The PDK used here is IHP SG13G2 with a modified .lib file: the timing, capacitance and power values were changed, while the .lef, .gds and wire RC files are unchanged. All results below are for the modified .lib, and differ from what the original PDK gives.

`src/rtl/fetch_unit.sv`:
```
// Instruction-fetch stage: next-PC select, imem request, IF/ID latch and
// a one-entry hold buffer that absorbs a fetched word while decode stalls.
module fetch_unit #(
  parameter int unsigned       WORD_W       = 32,
  parameter logic [WORD_W-1:0] BUBBLE_INSTR = '0
) (
  input  logic              CLK,
  input  logic              nRST,
  input  logic [WORD_W-1:0] PC,
  input  logic              Halt,
  input  logic              stall,
  input  logic              redirect_en,
  input  logic [WORD_W-1:0] redirect_PC,
  input  logic              ihit,
  input  logic [WORD_W-1:0] iload,
  output logic              iREN,
  output logic [WORD_W-1:0] iaddr,
  output logic [WORD_W-1:0] next_PC,
  output logic              Adv,
  output logic [WORD_W-1:0] ifid_instr,
  output logic [WORD_W-1:0] ifid_pc4,
  output logic              ifid_valid
);

  typedef enum logic [1:0] {
    FETCH  = 2'd0,
    HOLD   = 2'd1,
    HALTED = 2'd2
  } state_t;

  typedef struct packed {
    logic [WORD_W-1:0] instr;
    logic [WORD_W-1:0] pc4;
  } ifid_t;

  localparam ifid_t BUBBLE = '{instr: BUBBLE_INSTR, pc4: '0};

  state_t            state, state_nxt;
  ifid_t             ifid_q, ifid_nxt;
  ifid_t             hold_q, hold_nxt;
  logic              valid_q, valid_nxt;
  logic              adv_raw;
  logic [WORD_W-1:0] pc4;

  assign pc4 = PC + WORD_W'(4);

  // Next-state, PC advance, imem request and IF/ID / buffer next values
  always_comb begin
    state_nxt = state;
    ifid_nxt  = ifid_q;
    valid_nxt = valid_q;
    hold_nxt  = hold_q;
    adv_raw   = 1'b0;
    iaddr     = PC;
    next_PC   = redirect_en ? redirect_PC : pc4;
    iREN      = (state == FETCH) && !Halt;

    if (Halt) begin
      state_nxt = HALTED;
      ifid_nxt  = BUBBLE;
      valid_nxt = 1'b0;
    end else if (state == HALTED) begin
      // Sticky stop: only reset leaves HALTED.
      state_nxt = HALTED;
    end else if (redirect_en) begin
      // Any word returned this cycle belongs to the squashed path.
      adv_raw   = 1'b1;
      ifid_nxt  = BUBBLE;
      valid_nxt = 1'b0;
      state_nxt = FETCH;
    end else begin
      case (state)
        FETCH: begin
          if (ihit) begin
            adv_raw = 1'b1;
            if (stall) begin
              hold_nxt  = '{instr: iload, pc4: pc4};
              state_nxt = HOLD;
            end else begin
              ifid_nxt  = '{instr: iload, pc4: pc4};
              valid_nxt = 1'b1;
            end
          end else if (!stall) begin
            ifid_nxt  = BUBBLE;
            valid_nxt = 1'b0;
          end
        end
        HOLD: begin
          if (!stall) begin
            ifid_nxt  = hold_q;
            valid_nxt = 1'b1;
            state_nxt = FETCH;
          end
        end
        default: state_nxt = FETCH;
      endcase
    end
  end

  // PC register must not load while reset is asserted
  assign Adv = adv_raw & nRST;

  // State register
  always_ff @(posedge CLK or negedge nRST) begin
    if (!nRST) state <= FETCH;
    else       state <= state_nxt;
  end

  // IF/ID latch and hold buffer
  always_ff @(posedge CLK or negedge nRST) begin
    if (!nRST) begin
      ifid_q  <= BUBBLE;
      valid_q <= 1'b0;
      hold_q  <= '0;
    end else begin
      ifid_q  <= ifid_nxt;
      valid_q <= valid_nxt;
      hold_q  <= hold_nxt;
    end
  end

  assign ifid_instr = ifid_q.instr;
  assign ifid_pc4   = ifid_q.pc4;
  assign ifid_valid = valid_q;

endmodule

```
`config.mk`:
```
export PLATFORM = ihp-sg13g2
export DESIGN_NAME = fetch_unit
export DESIGN_NICKNAME = d
export VERILOG_FILES = /design/src/rtl/fetch_unit.sv
export SDC_FILE = /design/constraint.sdc
export NUM_CORES = 1
export LEC_CHECK = 0
export BUFFER_PORTS_ARGS = -buffer_cell sg13g2_buf_2
export CAP_MARGIN = 20
export CORE_ASPECT_RATIO = 1.4
export CORE_MARGIN = 25
export CORE_UTILIZATION = 40
export DETAILED_ROUTE_END_ITERATION = 16
export GPL_TIMING_DRIVEN = 0
export LIB_FILES = /design/modified/sg13g2_stdcell_typ_1p20V_25C.lib
export PLACE_DENSITY = 0.66
export SLEW_MARGIN = 20
export SYNTH_ARGS = -nofsm -noshare
export SYNTH_HDL_FRONTEND = slang
export SYNTH_SLANG_ARGS = --single-unit
```
`constraint.sdc`:
```
create_clock -name CLK -period 4.03 [get_ports CLK]
set_input_delay 0.2015 -clock CLK [delete_from_list [all_inputs] [get_ports CLK]]
set_output_delay 0.2015 -clock CLK [all_outputs]
set_load 0.05 [all_outputs]
```
`ihp-sg13g2_excerpts/config.mk`:
```
# From ihp-sg13g2/config.mk (excerpt)
# The design's config.mk overrides what is set with ?=.
export DONT_USE_CELLS += \
sg13g2_lgcp_1 \
sg13g2_sighold \
sg13g2_slgcp_1 \
sg13g2_dfrbp_2
export IO_PLACER_V ?= Metal2
export IO_PLACER_H ?= Metal3
export MIN_ROUTING_LAYER    ?= Metal2
export MAX_ROUTING_LAYER    ?= Metal5
```
`ihp-sg13g2_excerpts/tech.lef`:
```
# From ihp-sg13g2/lef/sg13g2_tech.lef (excerpt)
LAYER Metal1
  TYPE ROUTING ;
  DIRECTION HORIZONTAL ;
  PITCH 0.42 ;
  WIDTH 0.16 ;
END Metal1
LAYER Metal2
  TYPE ROUTING ;
  DIRECTION VERTICAL ;
  PITCH 0.48 ;
  WIDTH 0.20 ;
END Metal2
LAYER Metal3
  TYPE ROUTING ;
  DIRECTION HORIZONTAL ;
  PITCH 0.42 ;
  WIDTH 0.20 ;
END Metal3
LAYER Metal4
  TYPE ROUTING ;
  DIRECTION VERTICAL ;
  PITCH 0.48 ;
  WIDTH 0.20 ;
END Metal4
LAYER Metal5
  TYPE ROUTING ;
  DIRECTION HORIZONTAL ;
  PITCH 0.42 ;
  WIDTH 0.20 ;
END Metal5
# From ihp-sg13g2/lef/sg13g2_stdcell.lef (excerpt)
SITE CoreSite
  CLASS CORE ;
  SIZE 0.48 BY 3.78 ;
END CoreSite
```
`ihp-sg13g2_excerpts/setRC.tcl`:
```
# From ihp-sg13g2/setRC.tcl (excerpt)
# kohm/um and pF/um, for estimates until the routed wires are extracted.
set_layer_rc -layer Metal2 -resistance 2.53519E-03 -capacitance 1.69121E-04
set_layer_rc -layer Metal3 -resistance 1.54329E-03 -capacitance 1.82832E-04
set_layer_rc -layer Metal4 -resistance 6.31424E-04 -capacitance 1.66454E-04
set_layer_rc -layer Metal5 -resistance 6.84051E-04 -capacitance 8.57431E-05
set_wire_rc -signal -resistance 2.07259E-03 -capacitance 1.73072E-04
set_wire_rc -clock -resistance 2.48603E-03 -capacitance 1.44812E-04
```
`ihp-sg13g2_excerpts/modified/cells.lib`:
```
/* modified .lib: these are not the original PDK's values */
/* Excerpt of the modified library that the flow read. It holds, for a selection of cell families,
   the type with the most instances after synthesis. Some cells of the worst setup path after layout
   are included. Delay tables are given for some arcs of that path, cut to the rows and columns near
   its slews and loads. The other tables are samples, cut to their first index points. Other cells,
   attributes and tables are omitted. */
/* /design/modified/sg13g2_stdcell_typ_1p20V_25C.lib (modified) */
library (sg13g2_stdcell_typ_1p20V_25C) {
  delay_model : table_lookup;
  capacitive_load_unit (1,pf);
  leakage_power_unit : "1pW";
  time_unit : "1ns";
  voltage_unit : "1V";
  nom_voltage : 1.2;
  power_lut_template (POWER_7x7ds1) {
    variable_1 : input_transition_time;
    variable_2 : total_output_net_capacitance;
  }
  lu_table_template (TIMING_DELAY_7x7ds1) {
    variable_1 : input_net_transition;
    variable_2 : total_output_net_capacitance;
  }
  power_lut_template (passive_POWER_7x1ds1) {
    variable_1 : input_transition_time;
  }
  cell (sg13g2_a21oi_1) {
    area : 9.072;
    cell_leakage_power : 215.217;
    pin (Y) {
      direction : "output";
      function : "!((A1*A2)+B1)";
      max_capacitance : 0.3;
      timing () {
        related_pin : "A2";
        timing_sense : negative_unate;
        timing_type : combinational;
        cell_fall (TIMING_DELAY_7x7ds1) {
          index_1 ("0.0966, 0.174, 0.3294, 0.6408");
          index_2 ("0.001, 0.0234");
          values ( \
            "0.097909, 0.237037", \
            "0.123465, 0.280696", \
            "0.159011, 0.352697", \
            "0.207349, 0.465511" \
          );
        }
      }
    }
    pin (A1) {
      direction : "input";
      capacitance : 0.0030742;
    }
    pin (A2) {
      direction : "input";
      capacitance : 0.00311048;
    }
    pin (B1) {
      direction : "input";
      capacitance : 0.00293586;
    }
  }
  cell (sg13g2_and2_1) {
    area : 9.072;
    cell_leakage_power : 324.76;
    pin (X) {
      direction : "output";
      function : "(A*B)";
      max_capacitance : 0.3;
      timing () {
        related_pin : "A";
        timing_sense : positive_unate;
        timing_type : combinational;
        cell_rise (TIMING_DELAY_7x7ds1) {
          index_1 ("0.0186, 0.0966, 0.174");
          index_2 ("0.001, 0.0234, 0.039");
          values ( \
            "0.0662975, 0.135082, 0.178785", \
            "0.0984872, 0.168245, 0.211872", \
            "0.119611, 0.190195, 0.234048" \
          );
        }
      }
    }
    pin (A) {
      direction : "input";
      capacitance : 0.00193235;
    }
    pin (B) {
      direction : "input";
      capacitance : 0.00192745;
    }
  }
  cell (sg13g2_buf_1) {
    area : 7.2576;
    cell_leakage_power : 176.507;
    pin (X) {
      direction : "output";
      function : "A";
      max_capacitance : 0.3;
    }
    pin (A) {
      direction : "input";
      capacitance : 0.00228602;
    }
  }
  cell (sg13g2_buf_4) {
    area : 14.5152;
    pin (X) {
      direction : "output";
      function : "A";
      max_capacitance : 1.2;
      timing () {
        related_pin : "A";
        timing_sense : positive_unate;
        timing_type : combinational;
        cell_fall (TIMING_DELAY_7x7ds1) {
          index_1 ("0.0186, 0.0966");
          index_2 ("0.001, 0.0936");
          values ( \
            "0.108654, 0.220364", \
            "0.17373, 0.287196" \
          );
        }
      }
    }
    pin (A) {
      direction : "input";
      capacitance : 0.00373917;
    }
  }
  cell (sg13g2_dfrbpq_1) {
    area : 48.9888;
    cell_leakage_power : 668.776;
    pin (Q) {
      direction : "output";
      function : "IQ";
      max_capacitance : 0.3;
      timing () {
        related_pin : "CLK";
        timing_sense : non_unate;
        timing_type : rising_edge;
        cell_rise (TIMING_DELAY_7x7ds1) {
          index_1 ("0.0186, 0.0966");
          index_2 ("0.001, 0.0234, 0.039");
          values ( \
            "0.187574, 0.265867, 0.317846", \
            "0.23266, 0.311642, 0.363761" \
          );
        }
      }
    }
    pin (CLK) {
      direction : "input";
      capacitance : 0.00199417;
      internal_power () {
        rise_power (passive_POWER_7x1ds1) {
          index_1 ("0.0186, 0.0966");
          values ( \
            "0.00950025, 0.00916803" \
          );
        }
      }
    }
    pin (D) {
      direction : "input";
      capacitance : 0.00102213;
    }
    pin (RESET_B) {
      direction : "input";
      capacitance : 0.0036624;
    }
    ff (IQ,IQN) {
      clear : "RESET_B'";
      clocked_on : "CLK";
      next_state : "D";
    }
  }
  cell (sg13g2_dlygate4sd3_1) {
    area : 16.3296;
    pin (X) {
      direction : "output";
      function : "A";
      max_capacitance : 0.3;
      timing () {
        related_pin : "A";
        timing_sense : positive_unate;
        timing_type : combinational;
        cell_rise (TIMING_DELAY_7x7ds1) {
          index_1 ("0.0186, 0.0966");
          index_2 ("0.001, 0.0234");
          values ( \
            "0.600389, 0.735942", \
            "0.671064, 0.806683" \
          );
        }
      }
    }
    pin (A) {
      direction : "input";
      capacitance : 0.00151677;
    }
  }
  cell (sg13g2_inv_1) {
    area : 5.4432;
    cell_leakage_power : 83.7943;
    pin (Y) {
      direction : "output";
      function : "!(A)";
      max_capacitance : 0.3;
      timing () {
        related_pin : "A";
        timing_sense : negative_unate;
        timing_type : combinational;
        cell_rise (TIMING_DELAY_7x7ds1) {
          index_1 ("0.0186, 0.0966");
          index_2 ("0.001, 0.0234, 0.039");
          values ( \
            "0.0277623, 0.114611, 0.172985", \
            "0.0537751, 0.171962, 0.232662" \
          );
        }
      }
    }
    pin (A) {
      direction : "input";
      capacitance : 0.00309685;
    }
  }
  cell (sg13g2_mux2_1) {
    area : 18.144;
    cell_leakage_power : 598.604;
    pin (X) {
      direction : "output";
      function : "(!S*A0)+(S*A1)";
      max_capacitance : 0.3;
      timing () {
        related_pin : "A0";
        timing_sense : positive_unate;
        timing_type : combinational;
        cell_rise (TIMING_DELAY_7x7ds1) {
          index_1 ("0.0186, 0.0966, 0.174");
          index_2 ("0.001, 0.0234, 0.039");
          values ( \
            "0.080873, 0.153164, 0.198604", \
            "0.117227, 0.189858, 0.235397", \
            "0.141965, 0.215511, 0.261196" \
          );
        }
      }
      internal_power () {
        related_pin : "S";
        rise_power (POWER_7x7ds1) {
          index_1 ("0.0186, 0.0966, 0.174");
          index_2 ("0.001, 0.0234");
          values ( \
            "0.00789679, 0.00822791", \
            "0.00781732, 0.00813166", \
            "0.00779018, 0.00804292" \
          );
        }
      }
    }
    pin (A0) {
      direction : "input";
      capacitance : 0.00225225;
    }
    pin (A1) {
      direction : "input";
      capacitance : 0.00233653;
    }
    pin (S) {
      direction : "input";
      capacitance : 0.00409075;
    }
  }
  cell (sg13g2_nand2_1) {
    area : 7.2576;
    cell_leakage_power : 116.994;
    pin (Y) {
      direction : "output";
      function : "!(A*B)";
      max_capacitance : 0.3;
      internal_power () {
        related_pin : "B";
        rise_power (POWER_7x7ds1) {
          index_1 ("0.0186, 0.0966, 0.174");
          index_2 ("0.001, 0.0234");
          values ( \
            "0.00143861, 0.00154742", \
            "0.00132611, 0.00144703", \
            "0.0014119, 0.00140155" \
          );
        }
      }
    }
    pin (A) {
      direction : "input";
      capacitance : 0.00259734;
    }
    pin (B) {
      direction : "input";
      capacitance : 0.00268031;
    }
  }
  cell (sg13g2_nand4_1) {
    area : 10.8864;
    pin (Y) {
      direction : "output";
      function : "!(A*B*C*D)";
      max_capacitance : 0.3;
      timing () {
        related_pin : "D";
        timing_sense : negative_unate;
        timing_type : combinational;
        cell_fall (TIMING_DELAY_7x7ds1) {
          index_1 ("0.3294, 0.6408");
          index_2 ("0.001, 0.0234, 0.039");
          values ( \
            "0.15554, 0.361095, 0.490178", \
            "0.191387, 0.430825, 0.568753" \
          );
        }
      }
    }
    pin (A) {
      direction : "input";
      capacitance : 0.00258393;
    }
    pin (B) {
      direction : "input";
      capacitance : 0.00270931;
    }
    pin (C) {
      direction : "input";
      capacitance : 0.00272616;
    }
    pin (D) {
      direction : "input";
      capacitance : 0.00269941;
    }
  }
  cell (sg13g2_nor2_1) {
    area : 7.2576;
    cell_leakage_power : 175.798;
    pin (Y) {
      direction : "output";
      function : "!(A+B)";
      max_capacitance : 0.3;
    }
    pin (A) {
      direction : "input";
      capacitance : 0.00228051;
    }
    pin (B) {
      direction : "input";
      capacitance : 0.00218929;
    }
  }
  cell (sg13g2_nor3_2) {
    area : 16.3296;
    pin (Y) {
      direction : "output";
      function : "!(A+B+C)";
      max_capacitance : 0.6;
      timing () {
        related_pin : "B";
        timing_sense : negative_unate;
        timing_type : combinational;
        cell_rise (TIMING_DELAY_7x7ds1) {
          index_1 ("0.0186, 0.0966");
          index_2 ("0.001, 0.0468");
          values ( \
            "0.0789309, 0.328662", \
            "0.108877, 0.364155" \
          );
        }
      }
    }
    pin (A) {
      direction : "input";
      capacitance : 0.00431977;
    }
    pin (B) {
      direction : "input";
      capacitance : 0.00431385;
    }
    pin (C) {
      direction : "input";
      capacitance : 0.00417889;
    }
  }
  cell (sg13g2_o21ai_1) {
    area : 9.072;
    cell_leakage_power : 302.67;
    pin (Y) {
      direction : "output";
      function : "!((A1+A2)*B1)";
      max_capacitance : 0.3;
      timing () {
        related_pin : "A1";
        timing_sense : negative_unate;
        timing_type : combinational;
        cell_rise (TIMING_DELAY_7x7ds1) {
          index_1 ("0.0186, 0.0966, 0.174");
          index_2 ("0.001, 0.0234");
          values ( \
            "0.098257, 0.328732", \
            "0.140162, 0.376367", \
            "0.167409, 0.417135" \
          );
        }
      }
    }
    pin (A1) {
      direction : "input";
      capacitance : 0.00323669;
    }
    pin (A2) {
      direction : "input";
      capacitance : 0.00320698;
    }
    pin (B1) {
      direction : "input";
      capacitance : 0.00308124;
    }
  }
  cell (sg13g2_or4_1) {
    area : 14.5152;
    cell_leakage_power : 225.878;
    pin (X) {
      direction : "output";
      function : "(A+B+C+D)";
      max_capacitance : 0.3;
      timing () {
        related_pin : "A";
        timing_sense : positive_unate;
        timing_type : combinational;
        cell_rise (TIMING_DELAY_7x7ds1) {
          index_1 ("0.0186, 0.0966");
          index_2 ("0.001, 0.0234");
          values ( \
            "0.078358, 0.159142", \
            "0.128331, 0.208937" \
          );
        }
      }
    }
    pin (A) {
      direction : "input";
      capacitance : 0.00266549;
    }
    pin (B) {
      direction : "input";
      capacitance : 0.00257206;
    }
    pin (C) {
      direction : "input";
      capacitance : 0.00253832;
    }
    pin (D) {
      direction : "input";
      capacitance : 0.00245376;
    }
  }
  cell (sg13g2_xor2_1) {
    area : 14.5152;
    cell_leakage_power : 273.529;
    pin (X) {
      direction : "output";
      function : "(A^B)";
      max_capacitance : 0.3;
      timing () {
        related_pin : "B";
        timing_sense : non_unate;
        timing_type : combinational;
        cell_rise (TIMING_DELAY_7x7ds1) {
          index_1 ("0.0186, 0.0966, 0.174");
          index_2 ("0.001, 0.0234");
          values ( \
            "0.0725532, 0.263688", \
            "0.11046, 0.310029", \
            "0.132143, 0.349116" \
          );
        }
      }
    }
    pin (A) {
      direction : "input";
      capacitance : 0.00471112;
    }
    pin (B) {
      direction : "input";
      capacitance : 0.0042112;
    }
  }
}
```
(results with the modified .lib)
* Yosys cells after proc, flatten, opt, wreduce, memory -nomap -nowiden *
Cells that the tools add are included.

storage, ports and cells
  bits in registers = 131
  input bits = 102
  output and inout bits = 131

cells by class
  add/sub/neg operators = 1
  eq/ne operators = 9
  muxes and demuxes = 28
  bitwise logic cells = 4
  reductions and logical operators = 8

operators with widths
  kind                                                   number
  two-way mux 64 bit                                     7
  case mux 64 bit (2 select lines)                       1
  adder 32 x 3 -> 32 bit, second input constant          1
  two-way mux 32 bit                                     1
  two-way mux 2 bit                                      6
  two-way mux 1 bit                                      11
  inequality test 5 x 4 -> 1 bit, second input constant  2
  inequality test 5 bit, second input constant           2
  inequality test 4 bit, second input constant           2
  AND reduction 3 bit                                    2
  AND reduction 6 bit                                    1
  case mux 2 bit (2 select lines)                        1
  AND reduction 4 bit                                    1
  nonzero test 4 bit                                     1
  NOT 1 bit                                              3
  == test 2 x 1 -> 1 bit, second input constant          1
  == test 2 bit, second input constant                   1
  zero test 2 bit                                        1
  inequality test 2 bit, second input constant           1
  case mux 1 bit (2 select lines)                        1
  bitwise AND 1 bit                                      1
  logical AND 1 bit                                      1
  zero test 1 bit                                        1

* Depth between registers and ports, before layout *
  depth in word-level cells = 7
  depth in mapped cells = 9
  depth with buffers taken out = 5

* Worst setup path before layout *
No wires, ideal clock.

  kind = input-to-output
  start = input PC[2]
  end = output next_PC[25]
  data arrival time = 1861 ps
  path slack = 1968 ps
  stages = 9
  path through = buf_8 -> nand4_1 -> buf_4 -> nor3_2 -> buf_8 -> buf_16 -> nand4_1 -> xor2_1 -> a21oi_1

on the way
  longest elaborated chain between the ends = 2

ends and longest elaborated chain
  item                    RTL line  RTL
  start: declaration      9         input logic [WORD_W-1:0] PC,
  adder 32 x 3 -> 32 bit  45        assign pc4 = PC + WORD_W'(4);
  two-way mux 32 bit      55        next_PC = redirect_en ? redirect_PC : pc4;
  end: declaration        18        output logic [WORD_W-1:0] next_PC,

No other way between the ends.

* Final worst setup path *
  start = input PC[2]
  end = output next_PC[26]

The elaborated chain is that of the path after synthesis.

* The excerpt's cells in the synthesized netlist *
cells by type
  library cell                   number  area of all instances (um^2)
  dfrbpq_1                       131     6417.5
  nand2_1                        75      544.3
  buf_1                          61      442.7
  a21oi_1                        60      544.3
  o21ai_1                        54      489.9
  mux2_1                         49      889.1
  nor2_1                         32      232.2
  xor2_1                         17      246.8
  nand4_1                        13      141.5
  buf_4                          9       130.6
  and2_1                         5       45.4
  inv_1                          5       27.2
  or4_1                          2       29.0
  nor3_2                         1       16.3
  types not in the excerpt (17)  165     1838.7
  all cells                      679     12035.6

* Worst setup path after layout, arc by arc *
With extracted wires. A load is pins plus wire; the timer also models wire resistance, so a delay can differ from the table's value at that load.

launch
  kind = input-to-output
  arrival at the input port = 0.2015 ns

arc by arc
  library cell   arc      edge in and out  wire delay to the input (ns)  slew at the input (ns)  load (pF)  cell delay (ns)  arrival at the output (ns)
  dlygate4sd3_1  A -> X   rise -> rise     0.0001                        0.0002                  0.0096     0.6357           0.8373
  buf_8          A -> X   rise -> rise     0.0001                        0.1012                  0.0393     0.1919           1.0293
  nand4_1        A -> Y   rise -> fall     0.0004                        0.0612                  0.0044     0.1014           1.1310
  buf_4          A -> X   fall -> fall     0.0000                        0.0915                  0.0336     0.2090           1.3400
  nor3_2         B -> Y   fall -> rise     0.0011                        0.0709                  0.0100     0.1488           1.4899
  buf_8          A -> X   rise -> rise     0.0001                        0.1370                  0.0555     0.2228           1.7128
  buf_16         A -> X   rise -> rise     0.0022                        0.0762                  0.0144     0.1504           1.8654
  buf_1          A -> X   rise -> rise     0.0002                        0.0355                  0.0481     0.3329           2.1985
  nand4_1        D -> Y   rise -> fall     0.0003                        0.3488                  0.0057     0.2017           2.4005
  xor2_1         B -> X   fall -> rise     0.0000                        0.1285                  0.0222     0.3147           2.7153
  a21oi_1        A2 -> Y  rise -> fall     0.0002                        0.2961                  0.0039     0.1755           2.8909
  buf_2          A -> X   fall -> fall     0.0000                        0.1122                  0.0574     0.3077           3.1987

at the end point
  data arrival time = 3.2000 ns
  data required time = 3.8285 ns
  path slack = 0.6285 ns

(results with the modified .lib)
==> flow_summary.yaml <==
finish:
  layout_common_cells: "buf_2 (243), dfrbpq_1 (131), buf_1 (129), nand2_1 (75), a21oi_1 (60)"
  final_common_cell: "buf_2"
  nets: 1183
  layout.cells.non_filler: 1082
  area_delta_synth_final_pct: 41.6
  drive_above_1_share_pct: 28.3
  fin_area_um2: 17000
  n_antenna_cell: 0
timing:
  setup_tns_ns: 0
  fin_skew_ns: 0.00961
  setup_viol: 0
  period_share_pct: 84.4
  fmax_mhz: 294
  worst_pin_slew_ns: 0.497
  fanout_violations: 1
  fin_crit_ns: 3.40
  rsz0062_at_grt: "false"
  final-hold-violation-count: 0
  relSlewSlack_pct: 80.2
  slew_violations: 0
global_routing:
  grt_max_degree: 17
  grt_usage_pct: 9.34
  grt_pass1_wl_um: 51900
  grt_pass1_vias: 6764
  use_metal3_pct: 14.7
  top_usage_layer: "Metal2"
  overflow: 0
  gr-usage-metal4_pct: 0.00878
  antenna_found_initial: 0
  use_metal2_pct: 23.6
logic_synthesis:
  syn_area_um2: 12000
  synth_flop_cell: "dfrbpq_1"
  ys_seq_area_share_pct: 53.3
  syn_area_per_cell_um2: 17.7
  ys_warn_count: 1
  ys_seq_elements: 131
  yosysTopAreaCell: "dfrbpq_1"
  netlist_top_cells_area: "dfrbpq_1 (53%), mux2_1 (7.4%), nand2_1 (4.5%)"
  synthDominantCellAreaShare_pct: 53.3
  syn_inst: 679
  syn_nets: 781
  ys_types: 31
min_path:
  holdCritPathClass: "primary input to register"
placement:
  dp_hpwl_um: 28300
  globalplace.congestion: 0.591
  port_buffers: 228
  dp_cells: 972
  post_dp_cell_area_um2: 14600
outcome:
  status: "complete, but fails checks"
  violations: "max-fanout violations"
clock_tree:
  clock_latency_ns: 0.71
  root_buffer: "buf_8"
  cts_made_buffers: 49
  postCtsResizedCells: 0
  postCtsSetupRepairBufs: 0
  htreeDepth: 5
  clk_pin_slew_ns: 0.05
  numClockSinks: 131
  cts_tree: "done"
  cts_max_path_buffers: 3
  ctsHoldBuffers: 57
floorplanning:
  core_area_um2: 29200
  die_area_um2: 50200
  io_pins: 233
  initial_core_util_pct: 41.2
  nWellTaps: 0
  die_x_um: 197
  die_h_um: 255
  rows: 53
pwr:
  worst_ir_drop_vdd_v: 0.00575
  leakagePower_nw: 1860
  cellPowerDensity_nw_per_um2: 184
worst_setup_path:
  start_kind: "primary input"
  critical_path_class: "primary input to primary output"
  crit_required_ns: 3.83
  reg2reg_setup_slack_ns: 0.75
  cp.arrival_ns: 3.20
  cp-end-kind: "primary output"
  path_max_fanout: 8
routing:
  drc_errors: 0
  drtIter0Drc: 445
  dr.pass1.iters: 4
  wire_per_inst_um: 32.9
  via_count: 6348
  via_per_inst: 5.87
  postRouteAntennaNets: 0
  wl_um: 35600
flow_run:
  max-cap-violations: 0
## registers in the layout, summed over array words and instances (netlist names)
name,count
ifid_pc4,32
state,2
ifid_instr,32
hold_q,64
ifid_valid,1
## kinds of logic (layout without fill, tap and decap cells)
group,Yosys count,count (layout),share of synthesized area (%)
compound gates,178,178,14.9
buf+inv,94,497,6.95
simple gates,198,198,13.9
xor+xnor,29,29,3.50
flops,131,131,53.3
mux,49,49,7.39
## path summary, 6_finish.rpt
check                                        start                          to  depth (start not counted)
max in group asynchronous                     nRST     ifid_pc4[8]$_DFFE_PN0P_                          6
hold / removal                               PC[9]       hold_q[9]$_DFFE_PN0P_                          3
setup reg to reg              state[1]$_DFFE_PN0P_    ifid_pc4[18]$_DFFE_PN0P_                         10
min in group asynchronous                     nRST  ifid_instr[27]$_DFFE_PN0P_                          3
hold reg to reg            ifid_pc4[5]$_DFFE_PN0P_     ifid_pc4[5]$_DFFE_PN0P_                          2
setup / recovery                             PC[2]                 next_PC[26]                         12
## cell type report
type	count	area [µm²]
fill	1516	12200
buffer	88	802
timing repair buffer	351	3490
multi-input combinational	454	4780
clock buffer	52	1530
sequential	131	6420
inverter	6	34.5
## power breakdown
group / internal (mW) / switching (mW)
clock: 0.897 / 0.438
sequential: 1.53 / 0.00720
combinational: 0.0901 / 0.172
total: 2.52 / 0.617
## metal layers
metal	vias to the layer above	wire, µm
Metal5	-	0
Metal4	0	689
Metal3	107	15900
Metal2	2958	19000
Metal1	3283	-
## worst max-delay path: stages
cell           delay [ns]
dlygate4sd3_1        0.64
buf_8                0.19
nand4_1              0.10
buf_4                0.21
nor3_2               0.15
buf_8                0.22
buf_16               0.15
buf_1                0.33
nand4_1              0.20
xor2_1               0.31
a21oi_1              0.18
buf_2                0.31
## Yosys cell counts, types with 13 or more instances
cell type	n
dfrbpq_1	131
buf_1	61
a22oi_1	29
o21ai_1	54
nand2_1	75
a21o_1	34
nor2_1	32
nand4_1	13
nand3_1	48
buf_2	15
xor2_1	17
a21oi_1	60
mux2_1	49
## stage by stage
stage	util [%]	total power [mW]	hold slack (ns)	worst slack [ns]
final	58.3	3.14	0.0259	0.628
after global routing	58.3	3.23	0.0195	0.375
after CTS	58.3	3.14	0.00274	0.644
after detailed placement	49.9	1.79	0.338	1.03
after global placement	48.2	1.79	0.332	0.889
after floorplan	-	1.69	0.272	1.97
(Power assumes the default switching activity.)
